`config.mk`:
```
export PLATFORM = ihp-sg13g2
export DESIGN_NAME = stopwatch_ctrl
export DESIGN_NICKNAME = d
export VERILOG_FILES = /design/src/rtl/stopwatch_ctrl.sv
export SDC_FILE = /design/constraint.sdc
export NUM_CORES = 1
export LEC_CHECK = 0
export ABC_AREA = 1
export BUFFER_PORTS_ARGS = -buffer_cell sg13g2_buf_2
export CORE_ASPECT_RATIO = 2
export CORE_MARGIN = 20
export CORE_UTILIZATION = 30
export CTS_CLUSTER_SIZE = 5
export DETAILED_ROUTE_END_ITERATION = 6
export GPL_ROUTABILITY_DRIVEN = 1
export HOLD_SLACK_MARGIN = 0.15
export MAX_ROUTING_LAYER = Metal4
export SYNTH_ARGS = -nofsm -noshare
export SYNTH_HDL_FRONTEND = slang
export SYNTH_SLANG_ARGS = --single-unit
```
`constraint.sdc`:
```
create_clock -name clk_i -period 1.8 [get_ports clk_i]
set_input_delay 0.09 -clock clk_i [delete_from_list [all_inputs] [get_ports clk_i]]
set_output_delay 0.09 -clock clk_i [all_outputs]
set_load 0.05 [all_outputs]
```
`src/rtl/stopwatch_ctrl.sv`:
```
// Two-digit seconds stopwatch controller: button conditioning, IDLE/RUN/PAUSE/LAP
// state machine, count timebase, 00-59 BCD seconds with lap capture, digit outputs.

// One front-panel button: 2-flop synchronizer, level debouncer, rising-edge press.
module stopwatch_ctrl_btn #(
    parameter int unsigned DEB_CYCLES = 250000
) (
    input  logic clk_i,
    input  logic rst_n_i,
    input  logic btn_i,
    input  logic sync_vld_i,
    output logic press_o
);
    localparam int unsigned CW = (DEB_CYCLES > 1) ? $clog2(DEB_CYCLES) : 1;
    localparam logic [CW-1:0] CNT_LAST = CW'(DEB_CYCLES - 1);

    logic          meta_q;
    logic          sync_q;
    logic          deb_q;
    logic          deb_d;
    logic          deb_prev_q;
    logic          armed_q;
    logic          armed_d;
    logic [CW-1:0] cnt_q;
    logic [CW-1:0] cnt_d;

    // A press is only honoured once the button has been seen released after reset,
    // so a button held through reset release never produces an event.
    always_comb begin
        cnt_d   = cnt_q;
        deb_d   = deb_q;
        armed_d = armed_q | (sync_vld_i & ~sync_q);
        if (sync_q != deb_q) begin
            if (cnt_q == CNT_LAST) begin
                deb_d = sync_q;
                cnt_d = '0;
            end else begin
                cnt_d = cnt_q + CW'(1);
            end
        end else begin
            cnt_d = '0;
        end
    end

    // Synchronizer, debounce state and edge-detect history
    always_ff @(posedge clk_i or negedge rst_n_i) begin
        if (!rst_n_i) begin
            meta_q     <= 1'b0;
            sync_q     <= 1'b0;
            deb_q      <= 1'b0;
            deb_prev_q <= 1'b0;
            armed_q    <= 1'b0;
            cnt_q      <= '0;
        end else begin
            meta_q     <= btn_i;
            sync_q     <= meta_q;
            deb_q      <= deb_d;
            deb_prev_q <= deb_q;
            armed_q    <= armed_d;
            cnt_q      <= cnt_d;
        end
    end

    assign press_o = deb_q & ~deb_prev_q & armed_q;
endmodule

module stopwatch_ctrl #(
    parameter int unsigned TICK_DIV   = 10000000,
    parameter int unsigned DEB_CYCLES = 250000
) (
    input  logic       clk_i,
    input  logic       rst_n_i,
    input  logic       btn_ss_i,
    input  logic       btn_lc_i,
    output logic [3:0] disp_1_o,
    output logic [3:0] disp_10_o,
    output logic [1:0] state_o,
    output logic       run_led_o,
    output logic       tick_o,
    output logic       wrap_o
);
    localparam int unsigned PW = $clog2(TICK_DIV);
    localparam logic [PW-1:0] PRESC_LAST = PW'(TICK_DIV - 1);

    typedef enum logic [1:0] {
        ST_IDLE  = 2'b00,
        ST_RUN   = 2'b01,
        ST_PAUSE = 2'b10,
        ST_LAP   = 2'b11
    } state_t;

    state_t        state_q;
    state_t        state_d;
    logic [1:0]    vld_q;
    logic          ss_press_s;
    logic          lc_press_s;
    logic          running_s;
    logic          tick_s;
    logic          clear_s;
    logic          capture_s;
    logic [PW-1:0] presc_q;
    logic [PW-1:0] presc_d;
    logic [3:0]    ones_q;
    logic [3:0]    ones_d;
    logic [3:0]    tens_q;
    logic [3:0]    tens_d;
    logic [3:0]    lap1_q;
    logic [3:0]    lap1_d;
    logic [3:0]    lap10_q;
    logic [3:0]    lap10_d;
    logic [3:0]    disp1_q;
    logic [3:0]    disp1_d;
    logic [3:0]    disp10_q;
    logic [3:0]    disp10_d;
    logic          run_led_q;
    logic          run_led_d;
    logic          tick_q;
    logic          wrap_q;
    logic          wrap_d;

    stopwatch_ctrl_btn #(.DEB_CYCLES(DEB_CYCLES)) u_btn_ss (
        .clk_i      (clk_i),
        .rst_n_i    (rst_n_i),
        .btn_i      (btn_ss_i),
        .sync_vld_i (vld_q[1]),
        .press_o    (ss_press_s)
    );

    stopwatch_ctrl_btn #(.DEB_CYCLES(DEB_CYCLES)) u_btn_lc (
        .clk_i      (clk_i),
        .rst_n_i    (rst_n_i),
        .btn_i      (btn_lc_i),
        .sync_vld_i (vld_q[1]),
        .press_o    (lc_press_s)
    );

    assign running_s = (state_q == ST_RUN) || (state_q == ST_LAP);
    assign tick_s    = running_s && (presc_q == PRESC_LAST);

    // Next-state logic; start/stop has priority over lap/clear
    always_comb begin
        state_d   = state_q;
        clear_s   = 1'b0;
        capture_s = 1'b0;
        case (state_q)
            ST_IDLE: begin
                if (ss_press_s) begin
                    state_d = ST_RUN;
                end else begin
                    state_d = ST_IDLE;
                end
            end
            ST_RUN: begin
                if (ss_press_s) begin
                    state_d = ST_PAUSE;
                end else if (lc_press_s) begin
                    state_d   = ST_LAP;
                    capture_s = 1'b1;
                end else begin
                    state_d = ST_RUN;
                end
            end
            ST_LAP: begin
                if (ss_press_s) begin
                    state_d = ST_PAUSE;
                end else if (lc_press_s) begin
                    state_d = ST_RUN;
                end else begin
                    state_d = ST_LAP;
                end
            end
            ST_PAUSE: begin
                if (ss_press_s) begin
                    state_d = ST_RUN;
                end else if (lc_press_s) begin
                    state_d = ST_IDLE;
                    clear_s = 1'b1;
                end else begin
                    state_d = ST_PAUSE;
                end
            end
            default: begin
                state_d = ST_IDLE;
            end
        endcase
    end

    // Prescaler, BCD seconds and lap capture (capture sees the pre-tick count)
    always_comb begin
        presc_d = presc_q;
        ones_d  = ones_q;
        tens_d  = tens_q;
        lap1_d  = lap1_q;
        lap10_d = lap10_q;
        wrap_d  = tick_s && (ones_q == 4'd9) && (tens_q == 4'd5);

        if (clear_s || (state_q == ST_IDLE)) begin
            presc_d = '0;
        end else if (tick_s) begin
            presc_d = '0;
        end else if (running_s) begin
            presc_d = presc_q + PW'(1);
        end else begin
            presc_d = presc_q;
        end

        if (clear_s) begin
            ones_d = 4'd0;
            tens_d = 4'd0;
        end else if (tick_s) begin
            if (ones_q == 4'd9) begin
                ones_d = 4'd0;
                if (tens_q == 4'd5) begin
                    tens_d = 4'd0;
                end else begin
                    tens_d = tens_q + 4'd1;
                end
            end else begin
                ones_d = ones_q + 4'd1;
            end
        end else begin
            ones_d = ones_q;
            tens_d = tens_q;
        end

        if (capture_s) begin
            lap1_d  = ones_q;
            lap10_d = tens_q;
        end else begin
            lap1_d  = lap1_q;
            lap10_d = lap10_q;
        end
    end

    // Display source and LED follow the state being entered
    always_comb begin
        run_led_d = (state_d == ST_RUN) || (state_d == ST_LAP);
        if (state_d == ST_LAP) begin
            disp1_d  = lap1_d;
            disp10_d = lap10_d;
        end else begin
            disp1_d  = ones_d;
            disp10_d = tens_d;
        end
    end

    // State, datapath and registered outputs
    always_ff @(posedge clk_i or negedge rst_n_i) begin
        if (!rst_n_i) begin
            state_q   <= ST_IDLE;
            vld_q     <= 2'b00;
            presc_q   <= '0;
            ones_q    <= 4'd0;
            tens_q    <= 4'd0;
            lap1_q    <= 4'd0;
            lap10_q   <= 4'd0;
            disp1_q   <= 4'd0;
            disp10_q  <= 4'd0;
            run_led_q <= 1'b0;
            tick_q    <= 1'b0;
            wrap_q    <= 1'b0;
        end else begin
            state_q   <= state_d;
            vld_q     <= {vld_q[0], 1'b1};
            presc_q   <= presc_d;
            ones_q    <= ones_d;
            tens_q    <= tens_d;
            lap1_q    <= lap1_d;
            lap10_q   <= lap10_d;
            disp1_q   <= disp1_d;
            disp10_q  <= disp10_d;
            run_led_q <= run_led_d;
            tick_q    <= tick_s;
            wrap_q    <= wrap_d;
        end
    end

    assign state_o   = state_q;
    assign disp_1_o  = disp1_q;
    assign disp_10_o = disp10_q;
    assign run_led_o = run_led_q;
    assign tick_o    = tick_q;
    assign wrap_o    = wrap_q;
endmodule
```
`ihp-sg13g2_excerpts/config.mk`:
```
# From ihp-sg13g2/config.mk (excerpt)
# The design's config.mk overrides what is set with ?=.
export DONT_USE_CELLS += \
sg13g2_lgcp_1 \
sg13g2_sighold \
sg13g2_slgcp_1 \
sg13g2_dfrbp_2
export CORE_MARGIN ?= 17.5
export PLACE_DENSITY ?= 0.65
export MIN_ROUTING_LAYER    ?= Metal2
export MAX_ROUTING_LAYER    ?= Metal5
```
`ihp-sg13g2_excerpts/tech.lef`:
```
# From ihp-sg13g2/lef/sg13g2_tech.lef (excerpt)
LAYER Metal2
  TYPE ROUTING ;
  DIRECTION VERTICAL ;
  PITCH 0.48 ;
  WIDTH 0.20 ;
END Metal2
LAYER Metal3
  TYPE ROUTING ;
  DIRECTION HORIZONTAL ;
  PITCH 0.42 ;
  WIDTH 0.20 ;
END Metal3
LAYER Metal4
  TYPE ROUTING ;
  DIRECTION VERTICAL ;
  PITCH 0.48 ;
  WIDTH 0.20 ;
END Metal4
LAYER Metal5
  TYPE ROUTING ;
  DIRECTION HORIZONTAL ;
  PITCH 0.42 ;
  WIDTH 0.20 ;
END Metal5
# From ihp-sg13g2/lef/sg13g2_stdcell.lef (excerpt)
SITE CoreSite
  CLASS CORE ;
  SIZE 0.48 BY 3.78 ;
END CoreSite
```
`ihp-sg13g2_excerpts/setRC.tcl`:
```
# From ihp-sg13g2/setRC.tcl (excerpt)
# kohm/um and pF/um, for estimates until the routed wires are extracted.
set_layer_rc -layer Metal2 -resistance 2.53519E-03 -capacitance 1.69121E-04
set_layer_rc -layer Metal3 -resistance 1.54329E-03 -capacitance 1.82832E-04
set_layer_rc -layer Metal4 -resistance 6.31424E-04 -capacitance 1.66454E-04
set_layer_rc -layer Metal5 -resistance 6.84051E-04 -capacitance 8.57431E-05
set_wire_rc -signal -resistance 2.07259E-03 -capacitance 1.73072E-04
set_wire_rc -clock -resistance 2.48603E-03 -capacitance 1.44812E-04
```
`ihp-sg13g2_excerpts/cells.lib`:
```
/* An excerpt, not the whole library; the values are those that the flow read. It holds, for a
   selection of cell families, the type with the most instances after synthesis (run 1). It also
   covers part of the worst setup path after synthesis (run 1). Delay tables are given for some arcs
   of that path, cut to the rows and columns near its slews and loads. Everything else is left out.
   */
/* ihp-sg13g2/lib/sg13g2_stdcell_typ_1p20V_25C.lib */
library (sg13g2_stdcell_typ_1p20V_25C) {
  delay_model : table_lookup;
  capacitive_load_unit (1,pf);
  leakage_power_unit : "1pW";
  time_unit : "1ns";
  voltage_unit : "1V";
  nom_temperature : 25;
  nom_voltage : 1.2;
  operating_conditions (sg13g2_stdcell_typ_1p20V_25C) {
    process : 1;
    temperature : 25;
    voltage : 1.2;
  }
  lu_table_template (TIMING_DELAY_7x7ds1) {
    variable_1 : input_net_transition;
    variable_2 : total_output_net_capacitance;
  }
  cell (sg13g2_buf_1) {
    area : 7.2576;
    pin (X) {
      direction : "output";
      function : "A";
      timing () {
        related_pin : "A";
        timing_sense : positive_unate;
        timing_type : combinational;
        cell_rise (TIMING_DELAY_7x7ds1) {
          index_1 ("0.0966, 0.174, 0.3294");
          index_2 ("0.001, 0.0234");
          values ( \
            "0.0829743, 0.149228", \
            "0.103788, 0.170779", \
            "0.132908, 0.202704" \
          );
        }
      }
    }
    pin (A) {
      direction : "input";
      capacitance : 0.00226339;
      rise_capacitance : 0.00229273;
      fall_capacitance : 0.00223405;
    }
  }
  cell (sg13g2_dfrbpq_1) {
    area : 48.9888;
    cell_leakage_power : 510.516;
    pin (Q) {
      direction : "output";
      function : "IQ";
      timing () {
        related_pin : "CLK";
        timing_sense : non_unate;
        timing_type : rising_edge;
        cell_rise (TIMING_DELAY_7x7ds1) {
          index_1 ("0.0186, 0.0966");
          index_2 ("0.0234, 0.039, 0.0648");
          values ( \
            "0.221556, 0.264872, 0.336742", \
            "0.259702, 0.303134, 0.374646" \
          );
        }
      }
    }
    pin (CLK) {
      direction : "input";
      capacitance : 0.00276968;
      rise_capacitance : 0.00296935;
      fall_capacitance : 0.00253673;
    }
    pin (D) {
      direction : "input";
      capacitance : 0.00141962;
      rise_capacitance : 0.00140953;
      fall_capacitance : 0.00142972;
    }
    pin (RESET_B) {
      direction : "input";
      capacitance : 0.00508666;
      rise_capacitance : 0.00509659;
      fall_capacitance : 0.00507838;
    }
    ff (IQ,IQN) {
      clear : "RESET_B'";
      clocked_on : "CLK";
      next_state : "D";
    }
  }
  cell (sg13g2_inv_1) {
    area : 5.4432;
    cell_leakage_power : 63.0032;
    pin (Y) {
      direction : "output";
      function : "!(A)";
    }
    pin (A) {
      direction : "input";
      capacitance : 0.00286745;
      rise_capacitance : 0.0029192;
      fall_capacitance : 0.00281571;
    }
  }
  cell (sg13g2_nand2_1) {
    area : 7.2576;
    cell_leakage_power : 81.2456;
    pin (Y) {
      direction : "output";
      function : "!(A*B)";
      timing () {
        related_pin : "A";
        timing_sense : negative_unate;
        timing_type : combinational;
        cell_fall (TIMING_DELAY_7x7ds1) {
          index_1 ("0.0966, 0.174");
          index_2 ("0.001, 0.0234");
          values ( \
            "0.0529312, 0.165599", \
            "0.0657727, 0.201198" \
          );
        }
      }
    }
    pin (A) {
      direction : "input";
      capacitance : 0.00288593;
      rise_capacitance : 0.00292764;
      fall_capacitance : 0.00284422;
    }
    pin (B) {
      direction : "input";
      capacitance : 0.00297812;
      rise_capacitance : 0.00309603;
      fall_capacitance : 0.0028602;
    }
  }
  cell (sg13g2_nand2b_1) {
    area : 9.072;
    pin (Y) {
      direction : "output";
      function : "!(!A_N*B)";
      timing () {
        related_pin : "A_N";
        timing_sense : positive_unate;
        timing_type : combinational;
        cell_fall (TIMING_DELAY_7x7ds1) {
          index_1 ("0.0966, 0.174");
          index_2 ("0.001, 0.0234");
          values ( \
            "0.0948581, 0.191487", \
            "0.11484, 0.211766" \
          );
        }
      }
    }
    pin (A_N) {
      direction : "input";
      capacitance : 0.00224218;
      rise_capacitance : 0.0022721;
      fall_capacitance : 0.00221226;
    }
    pin (B) {
      direction : "input";
      capacitance : 0.00302537;
      rise_capacitance : 0.00314371;
      fall_capacitance : 0.00290704;
    }
  }
  cell (sg13g2_nor2_1) {
    area : 7.2576;
    cell_leakage_power : 82.9235;
    pin (Y) {
      direction : "output";
      function : "!(A+B)";
    }
    pin (A) {
      direction : "input";
      capacitance : 0.00304068;
      rise_capacitance : 0.00301218;
      fall_capacitance : 0.00306918;
    }
    pin (B) {
      direction : "input";
      capacitance : 0.00291906;
      rise_capacitance : 0.00299277;
      fall_capacitance : 0.00284534;
    }
  }
  cell (sg13g2_nor3_1) {
    area : 9.072;
    pin (Y) {
      direction : "output";
      function : "!(A+B+C)";
      timing () {
        related_pin : "C";
        timing_sense : negative_unate;
        timing_type : combinational;
        cell_rise (TIMING_DELAY_7x7ds1) {
          index_1 ("0.0186, 0.0966");
          index_2 ("0.001, 0.0234");
          values ( \
            "0.05497, 0.255903", \
            "0.079928, 0.28532" \
          );
        }
      }
    }
    pin (A) {
      direction : "input";
      capacitance : 0.00301098;
      rise_capacitance : 0.00297013;
      fall_capacitance : 0.00305182;
    }
    pin (B) {
      direction : "input";
      capacitance : 0.00302226;
      rise_capacitance : 0.00301265;
      fall_capacitance : 0.00303188;
    }
    pin (C) {
      direction : "input";
      capacitance : 0.00289876;
      rise_capacitance : 0.00297618;
      fall_capacitance : 0.00282134;
    }
  }
  cell (sg13g2_nor3_2) {
    area : 16.3296;
    pin (Y) {
      direction : "output";
      function : "!(A+B+C)";
      timing () {
        related_pin : "C";
        timing_sense : negative_unate;
        timing_type : combinational;
        cell_rise (TIMING_DELAY_7x7ds1) {
          index_1 ("0.0966, 0.174, 0.3294");
          index_2 ("0.001, 0.0468");
          values ( \
            "0.0695274, 0.282839", \
            "0.0837911, 0.313448", \
            "0.103388, 0.372808" \
          );
        }
      }
    }
    pin (A) {
      direction : "input";
      capacitance : 0.00575969;
      rise_capacitance : 0.00569391;
      fall_capacitance : 0.00582547;
    }
    pin (B) {
      direction : "input";
      capacitance : 0.0057518;
      rise_capacitance : 0.00575015;
      fall_capacitance : 0.00575344;
    }
    pin (C) {
      direction : "input";
      capacitance : 0.00557185;
      rise_capacitance : 0.00574315;
      fall_capacitance : 0.00540054;
    }
  }
}
```
Cells and area after synthesis (run 1), for the excerpt's cell types
Cells by type: dfrbpq_1 (number 100, area of all instances 4898.9 µm²); inv_1 (number 79, area of all instances 430.0 µm²); nor2_1 (number 75, area of all instances 544.3 µm²); nand2_1 (number 65, area of all instances 471.7 µm²); nor3_1 (number 40, area of all instances 362.9 µm²); nor3_2 (number 7, area of all instances 114.3 µm²); buf_1 (number 7, area of all instances 50.8 µm²); nand2b_1 (number 6, area of all instances 54.4 µm²); types not in the excerpt (21) (number 122, area of all instances 1226.4 µm²); total (number 501, area of all instances 8153.8 µm²).

Cell delays on the worst setup path before layout (run 1)
OpenSTA, ideal clock, no wires.

Kind: reg2reg. Launch clock arrival: 0.0000 ns.

Arcs: dfrbpq_1 (arc CLK to Q, edges rise to rise, input transition 0.0000 ns, load 0.0546 pF, cell delay 0.2992 ns, arrival at the output 0.2992 ns); buf_1 (arc A to X, edges rise to rise, input transition 0.2281 ns, load 0.0228 pF, cell delay 0.1802 ns, arrival at the output 0.4794 ns); nand2_1 (arc A to Y, edges rise to fall, input transition 0.1031 ns, load 0.0028 pF, cell delay 0.0633 ns, arrival at the output 0.5427 ns); nor3_1 (arc C to Y, edges fall to rise, input transition 0.0445 ns, load 0.0031 pF, cell delay 0.0822 ns, arrival at the output 0.6250 ns); nand3_1 (arc C to Y, edges rise to fall, input transition 0.0824 ns, load 0.0082 pF, cell delay 0.1234 ns, arrival at the output 0.7484 ns); nor3_2 (arc C to Y, edges fall to rise, input transition 0.1015 ns, load 0.0170 pF, cell delay 0.1451 ns, arrival at the output 0.8935 ns); nand4_1 (arc A to Y, edges rise to fall, input transition 0.1497 ns, load 0.0108 pF, cell delay 0.1817 ns, arrival at the output 1.0752 ns); nand2b_1 (arc A_N to Y, edges fall to fall, input transition 0.1673 ns, load 0.0057 pF, cell delay 0.1334 ns, arrival at the output 1.2086 ns); nand2_1 (arc A to Y, edges fall to rise, input transition 0.0516 ns, load 0.0057 pF, cell delay 0.0470 ns, arrival at the output 1.2556 ns); nand3_1 (arc C to Y, edges rise to fall, input transition 0.0398 ns, load 0.0028 pF, cell delay 0.0754 ns, arrival at the output 1.3310 ns); nand2_1 (arc A to Y, edges fall to rise, input transition 0.0570 ns, load 0.0014 pF, cell delay 0.0344 ns, arrival at the output 1.3654 ns).

Arrival: 1.3654 ns. Required time: 1.6817 ns. Setup slack: 0.3163 ns.

==> reports/metrics.csv, run 1 <==
stage,metric,value,unit
floorplanning,dieArea,42800,sq um
logic_synthesis,seq_area_frac_synth,60.1,%
global_route,grt_overflow_total,0,
clocking,cts_tree,done,
cells_and_area,final_util,35.6,%
timing,post-route-min-period,1.63,ns
cells_and_area,final_area,9380,sq um
clocking,numCtsBuffers,17,
clocking,cts_htree_levels,4,
timing,timing.final.hold_violations,0,
logic_synthesis,yosys_warnings,1,
setup_path,arrival,1.80,ns
flow_run,max_cap_violations,0,
routing,wl_metal3,4450,microns
timing,min_period_over_period,90.8,%
routing,drc_errors,0,
routing,num_vias,3403,
pwr,cellPowerDensity,541,nW/um^2
logic_synthesis,synth_seq_cells,100,
clocking,clkLatencyLatePin,0.29,ns
timing,setup_viol,0,
routing,dr_wl_metal4,319,microns
timing,clock_skew,0.00572,ns
cells_and_area,area_growth,15.0,%
floorplanning,die_w,157,microns
timing,slew_viol_final,0,
clocking,cts_root_buf,buf_8,
cells_and_area,largest_reg_flops,24,
global_route,grt_max_degree,17,
clocking,cts-resized-gates,0,
cells_and_area,largestRegisters,"presc_q x24, u_btn_lc.cnt_q x18, u_btn_ss.cnt_q x18",
global_route,antenna_found_initial,0,
timing,max_freq,0.612,GHz
setup_path,worst-endpoint-required,1.97,ns
timing,drv_fanout,1,
setup_path,critPathSlowestCell,dfrbpq_1,
setup_path,path_delay_family,simple AND/OR/NAND/NOR gates,
placement,pre_cts_ws,0.0996,ns
logic_synthesis,syn_nets,505,
logic_synthesis,synthDistinctLibCells,29,
floorplanning,rows,60,
setup_path,cp_num_buf_inv,0,
cells_and_area,final_cell_mix,"dfrbpq_1 (100), inv_1 (91), nor2_1 (75)",
setup_path,endpoint_kind,flip-flop,
logic_synthesis,avgSynthCellArea,16.3,sq um
logic_synthesis,netlist_instances,501,
timing,relSlewSlack,88.8,%
logic_synthesis,syn-cell-area,8150,sq um
floorplanning,coreArea,26300,sq um
run_status,status,"complete, but fails checks",
setup_path,critPathKind,reg2reg,
routing,ant_nets,0,
routing,drt_first_pass_iters,4,
floorplanning,start_util,31.0,%
min_path,hp-class,reg2reg,
placement,place_area,8480,sq um
placement,gp_congestion,0.566,
timing,rsz0062_at_grt,true,
routing,routed_via_density,5.90,
setup_path,cp-start-kind,flip-flop,
pwr,p_leak,1.11,uW
logic_synthesis,synth_flop_cell,dfrbpq_1,
routing,postRouteWirelength,12000,microns
global_route,grtUsageTotal,5.60,%
cells_and_area,diodes,0,
cells_and_area,layout_commonest_cell,dfrbpq_1,
setup_path,cpPeakStageDelay,0.21,ns
routing,drtIter0Drc,141,
setup_path,path_cells,nand3_1 -> nor2b_2 -> nand4_1 -> nor3_2 -> nand4_1 -> nor3_2 -> nand3_1 -> nand2_1 -> nand2_1 -> nor2b_1,
placement,port_buffers,16,
global_route,grt_pass1_wl,19800,microns
timing,worstMarginPinSlew,0.280,ns
floorplanning,n_tap_cell,0,
cells_and_area,top_register,presc_q,
global_route,grt_pass1_vias,3425,
cells_and_area,drive_gt1_share,9.36,%
clocking,clkSlewWorstSetupHoldPaths,0.03,ns
timing,final.setup.worst_slack,0.166,ns
cells_and_area,nets,571,
floorplanning,io_pins,17,
setup_path,crit_path_max_fanout,6,
clocking,cts.sinks,100,
run_status,violations,max-fanout violations,
timing,setup-tns-final,0,ns
routing,drt-wirelength-per-cell,20.7,microns
cells_and_area,fill_cells,1658,
pwr,ir_worst_vdd,7.20,mV
floorplanning,die_y,273,microns
clocking,clockBufferDepth,2,
routing,wl_metal2,7180,microns
placement,detailed_place_hpwl,9260,microns
synthesized netlist by cell type (2+ instances only):
master,n,area [sq um]
o21ai_1,25,227
nand4_1,11,120
nor2b_2,2,25.4
nand3_1,21,191
nor2b_1,6,54.4
nor3_2,7,114
buf_1,7,50.8
nand2_2,3,32.7
and2_1,5,45.4
mux2_1,3,54.4
nand2b_1,6,54.4
a21oi_1,24,218
a22oi_1,3,32.5
xor2_1,2,29.0
nor2_1,75,544
nand3b_1,2,25.4
inv_1,79,430
nand2_1,65,472
nor2_2,3,32.7
nor3_1,40,363
dfrbpq_1,100,4900
nor4_1,5,54.4
worst register-to-register path, stage by stage, from the launching register on:
cell,delay [ns]
dfrbpq_1,0.21
nand3_1,0.14
nor2b_2,0.11
nand4_1,0.18
nor3_2,0.15
nand4_1,0.21
nor3_2,0.21
nand3_1,0.15
nand2_1,0.06
nand2_1,0.05
nor2b_1,0.06
per-stage QoR:
step / hold WS, ns / total power [uW] / instances
after floorplan: 0.122 / 3060 / 501
after global placement: 0.183 / 3100 / 541
after detailed placement: 0.181 / 3100 / 541
after CTS: 0.192 / 5120 / 573
after global routing: 0.196 / 5200 / 577
final: 0.193 / 5080 / 577
where the power goes:
part	switching, uW	internal, uW	total (uW)
clock network	647	1350	2000
logic	44.3	17.5	61.9
registers	5.98	3010	3020
worst paths after layout:
kind	slack, ns	endpoint	cells after the start	start
min in group asynchronous	0.43	u_btn_lc.cnt_q[8]$_DFF_PN0_	2	rst_n_i
worst min-delay path	0.19	u_btn_ss.sync_q$_DFF_PN0_	0	u_btn_ss.meta_q$_DFF_PN0_
worst min register to register	0.19	u_btn_ss.sync_q$_DFF_PN0_	0	u_btn_ss.meta_q$_DFF_PN0_
max in group asynchronous	0.84	u_btn_lc.cnt_q[14]$_DFF_PN0_	4	rst_n_i
worst max register to register	0.17	u_btn_lc.cnt_q[16]$_DFF_PN0_	10	u_btn_lc.cnt_q[0]$_DFF_PN0_
worst max-delay path	0.17	u_btn_lc.cnt_q[16]$_DFF_PN0_	10	u_btn_lc.cnt_q[0]$_DFF_PN0_
cells by family (layout without fill, tap and decap cells):
group           after synthesis  after routing  share of synthesized area (%)
compound gates               53             53                           6.01
xor+xnor                      3              3                          0.534
buf+inv                      87            163                           5.99
flops                       100            100                           60.1
mux                           3              3                          0.668
other cells                   1              1                         0.0890
simple gates                254            254                           26.6
cell type report:
cell class              count  area, sq um  share of cell area, %
clock buffers              17          749                   7.99
clock inverters            12         65.3                  0.696
inverters                  80          437                   4.66
multi-input cells         313         2760                   29.4
flip-flops and latches    100         4900                   52.2
tie cells                   1         7.26                 0.0774
repair buffers             54          461                   4.91
timing repair:
item                       4_1_cts  5_1_grt
setup endpoints to repair        0        7
setup buffers                    0        4
hold endpoints to repair         6        0
hold buffers                     3        0
per-layer routing:
layer | GRT usage [%] | up-vias | share of wire [%]
Metal5 | - | - | 0
Metal4 | 0.0428 | 0 | 2.7
Metal3 | 5.50 | 62 | 37
Metal2 | 11.3 | 1499 | 60
Metal1 | - | 1842 | -
Power figures use the tool's default switching activity.
==> inputs of run 2 (changes only) <==
- CORE_UTILIZATION: 30 -> 57
- PLACE_DENSITY: not set -> 0.78
==> reports/metrics.csv, run 2 (same netlist as run 1, synthesis figures left out) <==
stage,metric,value,unit,change
pwr,p_int,4380,uW,about the same
timing,rsz0062_at_grt,false,,
pwr,p_clk_share,39.3,%,about the same
routing,ant_nets,0,,unchanged
clocking,cts_tree,done,,
cells_and_area,drive_gt1_share,8.93,%,-0.42 points
cells_and_area,final_cell_mix,"dfrbpq_1 (100), inv_1 (91), nor2_1 (75)",,
pwr,netSwitchingFraction,13.6,%,-0.099 points
clocking,cts_htree_levels,4,,unchanged
timing,timing.final.hold_violations,0,,unchanged
pwr,p_leak,0.339,uW,-69%
placement,gp_congestion,0.596,,+5.3%
clocking,numCtsBuffers,17,,unchanged
cells_and_area,top_register,presc_q,,
cells_and_area,final_util,67.4,%,+32 points
global_route,grt_pass1_wl,19900,microns,+0.59%
clocking,cts_root_buf,buf_8,,
timing,post-route-min-period,1.64,ns,+0.0108 ns
setup_path,cpPeakStageDelay,0.20,ns,about the same
cells_and_area,largestRegisters,"presc_q x24, u_btn_lc.cnt_q x18, u_btn_ss.cnt_q x18",,
global_route,antenna_found_initial,0,,unchanged
timing,drv_fanout,1,,unchanged
setup_path,path_delay_family,simple AND/OR/NAND/NOR gates,,
routing,routed_via_density,6.01,,+1.9%
setup_path,cp-start-kind,flip-flop,,
routing,dr_wl_metal4,435,microns,+36%
cells_and_area,layout_commonest_cell,dfrbpq_1,,
pwr,ir_worst_vdd,10.7,mV,+48%
timing,max_freq,0.608,GHz,-0.65%
timing,min_period_over_period,91.4,%,+0.60 points
timing,clock_skew,0.00895,ns,+0.00323 ns
run_status,violations,max-fanout violations,,
cells_and_area,nets,576,,+0.88%
floorplanning,die_w,125,microns,-20%
setup_path,worst-endpoint-required,1.97,ns,about the same
global_route,grt_pass1_vias,3424,,-0.029%
routing,num_vias,3499,,+2.8%
pwr,cellPowerDensity,539,nW/um^2,-0.49%
cells_and_area,area_growth,15.4,%,
placement,port_buffers,16,,unchanged
routing,drtIter0Drc,196,,+39%
timing,setup-tns-final,0,ns,unchanged
floorplanning,n_tap_cell,0,,unchanged
placement,place_area,8480,sq um,about the same
floorplanning,rows,44,,-27%
clocking,clkSlewWorstSetupHoldPaths,0.03,ns,about the same
setup_path,arrival,1.81,ns,about the same
setup_path,crit_path_max_fanout,5,,-1
min_path,hp-class,reg2reg,,
timing,setup_viol,0,,unchanged
setup_path,endpoint_kind,flip-flop,,
cells_and_area,diodes,0,,unchanged
routing,wl_metal3,4220,microns,-5.0%
setup_path,cp_num_buf_inv,1,,+1
pwr,power.share.sequential,59.5,%,about the same
setup_path,critPathKind,reg2reg,,
floorplanning,io_pins,17,,unchanged
cells_and_area,final_area,9410,sq um,+0.35%
pwr,pwr-share-comb,1.2,%,about the same
floorplanning,dieArea,26100,sq um,-39%
routing,drt-wirelength-per-cell,20.5,microns,-1.0%
cells_and_area,largest_reg_flops,24,,unchanged
routing,drt_first_pass_iters,4,,unchanged
clocking,cts-resized-gates,0,,unchanged
timing,relSlewSlack,87.6,%,-1.2 points
clocking,clockBufferDepth,2,,unchanged
pwr,p_sw,691,uW,-0.86%
floorplanning,coreArea,14000,sq um,-47%
clocking,clkLatencyLatePin,0.30,ns,about the same
routing,wl_metal2,7270,microns,+1.2%
floorplanning,start_util,58.4,%,+27 points
global_route,grt_max_degree,17,,unchanged
setup_path,path_cells,nand3_1 -> nor2b_2 -> nand4_1 -> buf_2 -> nor3_2 -> nand4_1 -> nor3_2 -> nand3_1 -> nor2b_1 -> nor2_1,,
timing,slew_viol_final,0,,unchanged
placement,detailed_place_hpwl,8940,microns,-3.4%
routing,drc_errors,0,,unchanged
floorplanning,die_y,209,microns,-23%
run_status,status,"complete, but fails checks",,
global_route,grtUsageTotal,9.24,%,+3.6 points
timing,worstMarginPinSlew,0.310,ns,+0.0297 ns
global_route,grt_overflow_total,0,,unchanged
setup_path,critPathSlowestCell,dfrbpq_1,,
clocking,cts.sinks,100,,unchanged
routing,postRouteWirelength,11900,microns,-0.18%
flow_run,max_cap_violations,0,,unchanged
-- run 2: changes by cell type in the layout (fill, tap and decap cells not counted) --
cell   before  now
buf_1      31   38
buf_2      19   17
-- run 2: layer usage --
metal / GRT usage, % / up-vias / part of all wire (%)
Metal1: - / 1856 / -
Metal3: 8.44 / 82 / 35
Metal4: 0 / 0 / 3.6
Metal2: 19.5 / 1561 / 61
Metal5: - / - / 0
-- run 2: area by class of cell --
cell class | count | area [sq um]
Fill cell | 675 | 4560
Multi-Input combinational cell | 313 | 2760
Timing Repair Buffer | 59 | 494
Inverter | 80 | 437
Clock inverter | 12 | 65.3
Tie cell | 1 | 7.26
Sequential cell | 100 | 4900
Clock buffer | 17 | 749
-- run 2: worst reg2reg max path, stage delays in order, from the launching register on --
cell	delay [ns]
dfrbpq_1	0.20
nand3_1	0.14
nor2b_2	0.12
nand4_1	0.13
buf_2	0.11
nor3_2	0.12
nand4_1	0.18
nor3_2	0.20
nand3_1	0.14
nor2b_1	0.10
nor2_1	0.06
-- run 2: what timing repair did --
item                                    in CTS  in global routing
hold buffers                                 3                  0
endpoints found under the setup margin       0                  6
hold endpoints to repair                     4                  0
setup buffers                                0                  8
-- run 2: power groups by stage --
stage          logic [uW]  clock network, uW  registers (uW)
5_1_grt              66.7               2120            3020
2_1_floorplan        14.7                  0            3040
3_5_place_dp         56.0                  0            3040
3_3_place_gp         55.3                  0            3040
6_report             59.5               1990            3020
4_1_cts              60.2               2030            3020
-- run 2: final timing paths --
path	startpoint	end	slack, ns	cells after the start
worst max-delay path	u_btn_lc.cnt_q[0]$_DFF_PN0_	u_btn_lc.cnt_q[17]$_DFF_PN0_	0.16	10
worst min-delay path	u_btn_ss.meta_q$_DFF_PN0_	u_btn_ss.sync_q$_DFF_PN0_	0.19	0
worst max register to register	u_btn_lc.cnt_q[0]$_DFF_PN0_	u_btn_lc.cnt_q[17]$_DFF_PN0_	0.16	10
worst min register to register	u_btn_ss.meta_q$_DFF_PN0_	u_btn_ss.sync_q$_DFF_PN0_	0.19	0
max in group asynchronous	rst_n_i	u_btn_ss.cnt_q[4]$_DFF_PN0_	0.88	4
min in group asynchronous	rst_n_i	u_btn_ss.cnt_q[10]$_DFF_PN0_	0.38	2
-- run 2: stage by stage --
step | setup slack (ns) | total power [uW] | hold slack [ns] | std cells
finish | 0.156 | 5070 | 0.192 | 582
global route | 0.000456 | 5200 | 0.199 | 582
CTS | 0.0601 | 5110 | 0.192 | 574
detailed placement | 0.0805 | 3100 | 0.181 | 542
global placement | 0.236 | 3100 | 0.181 | 542
floorplan | 0.316 | 3060 | 0.122 | 501
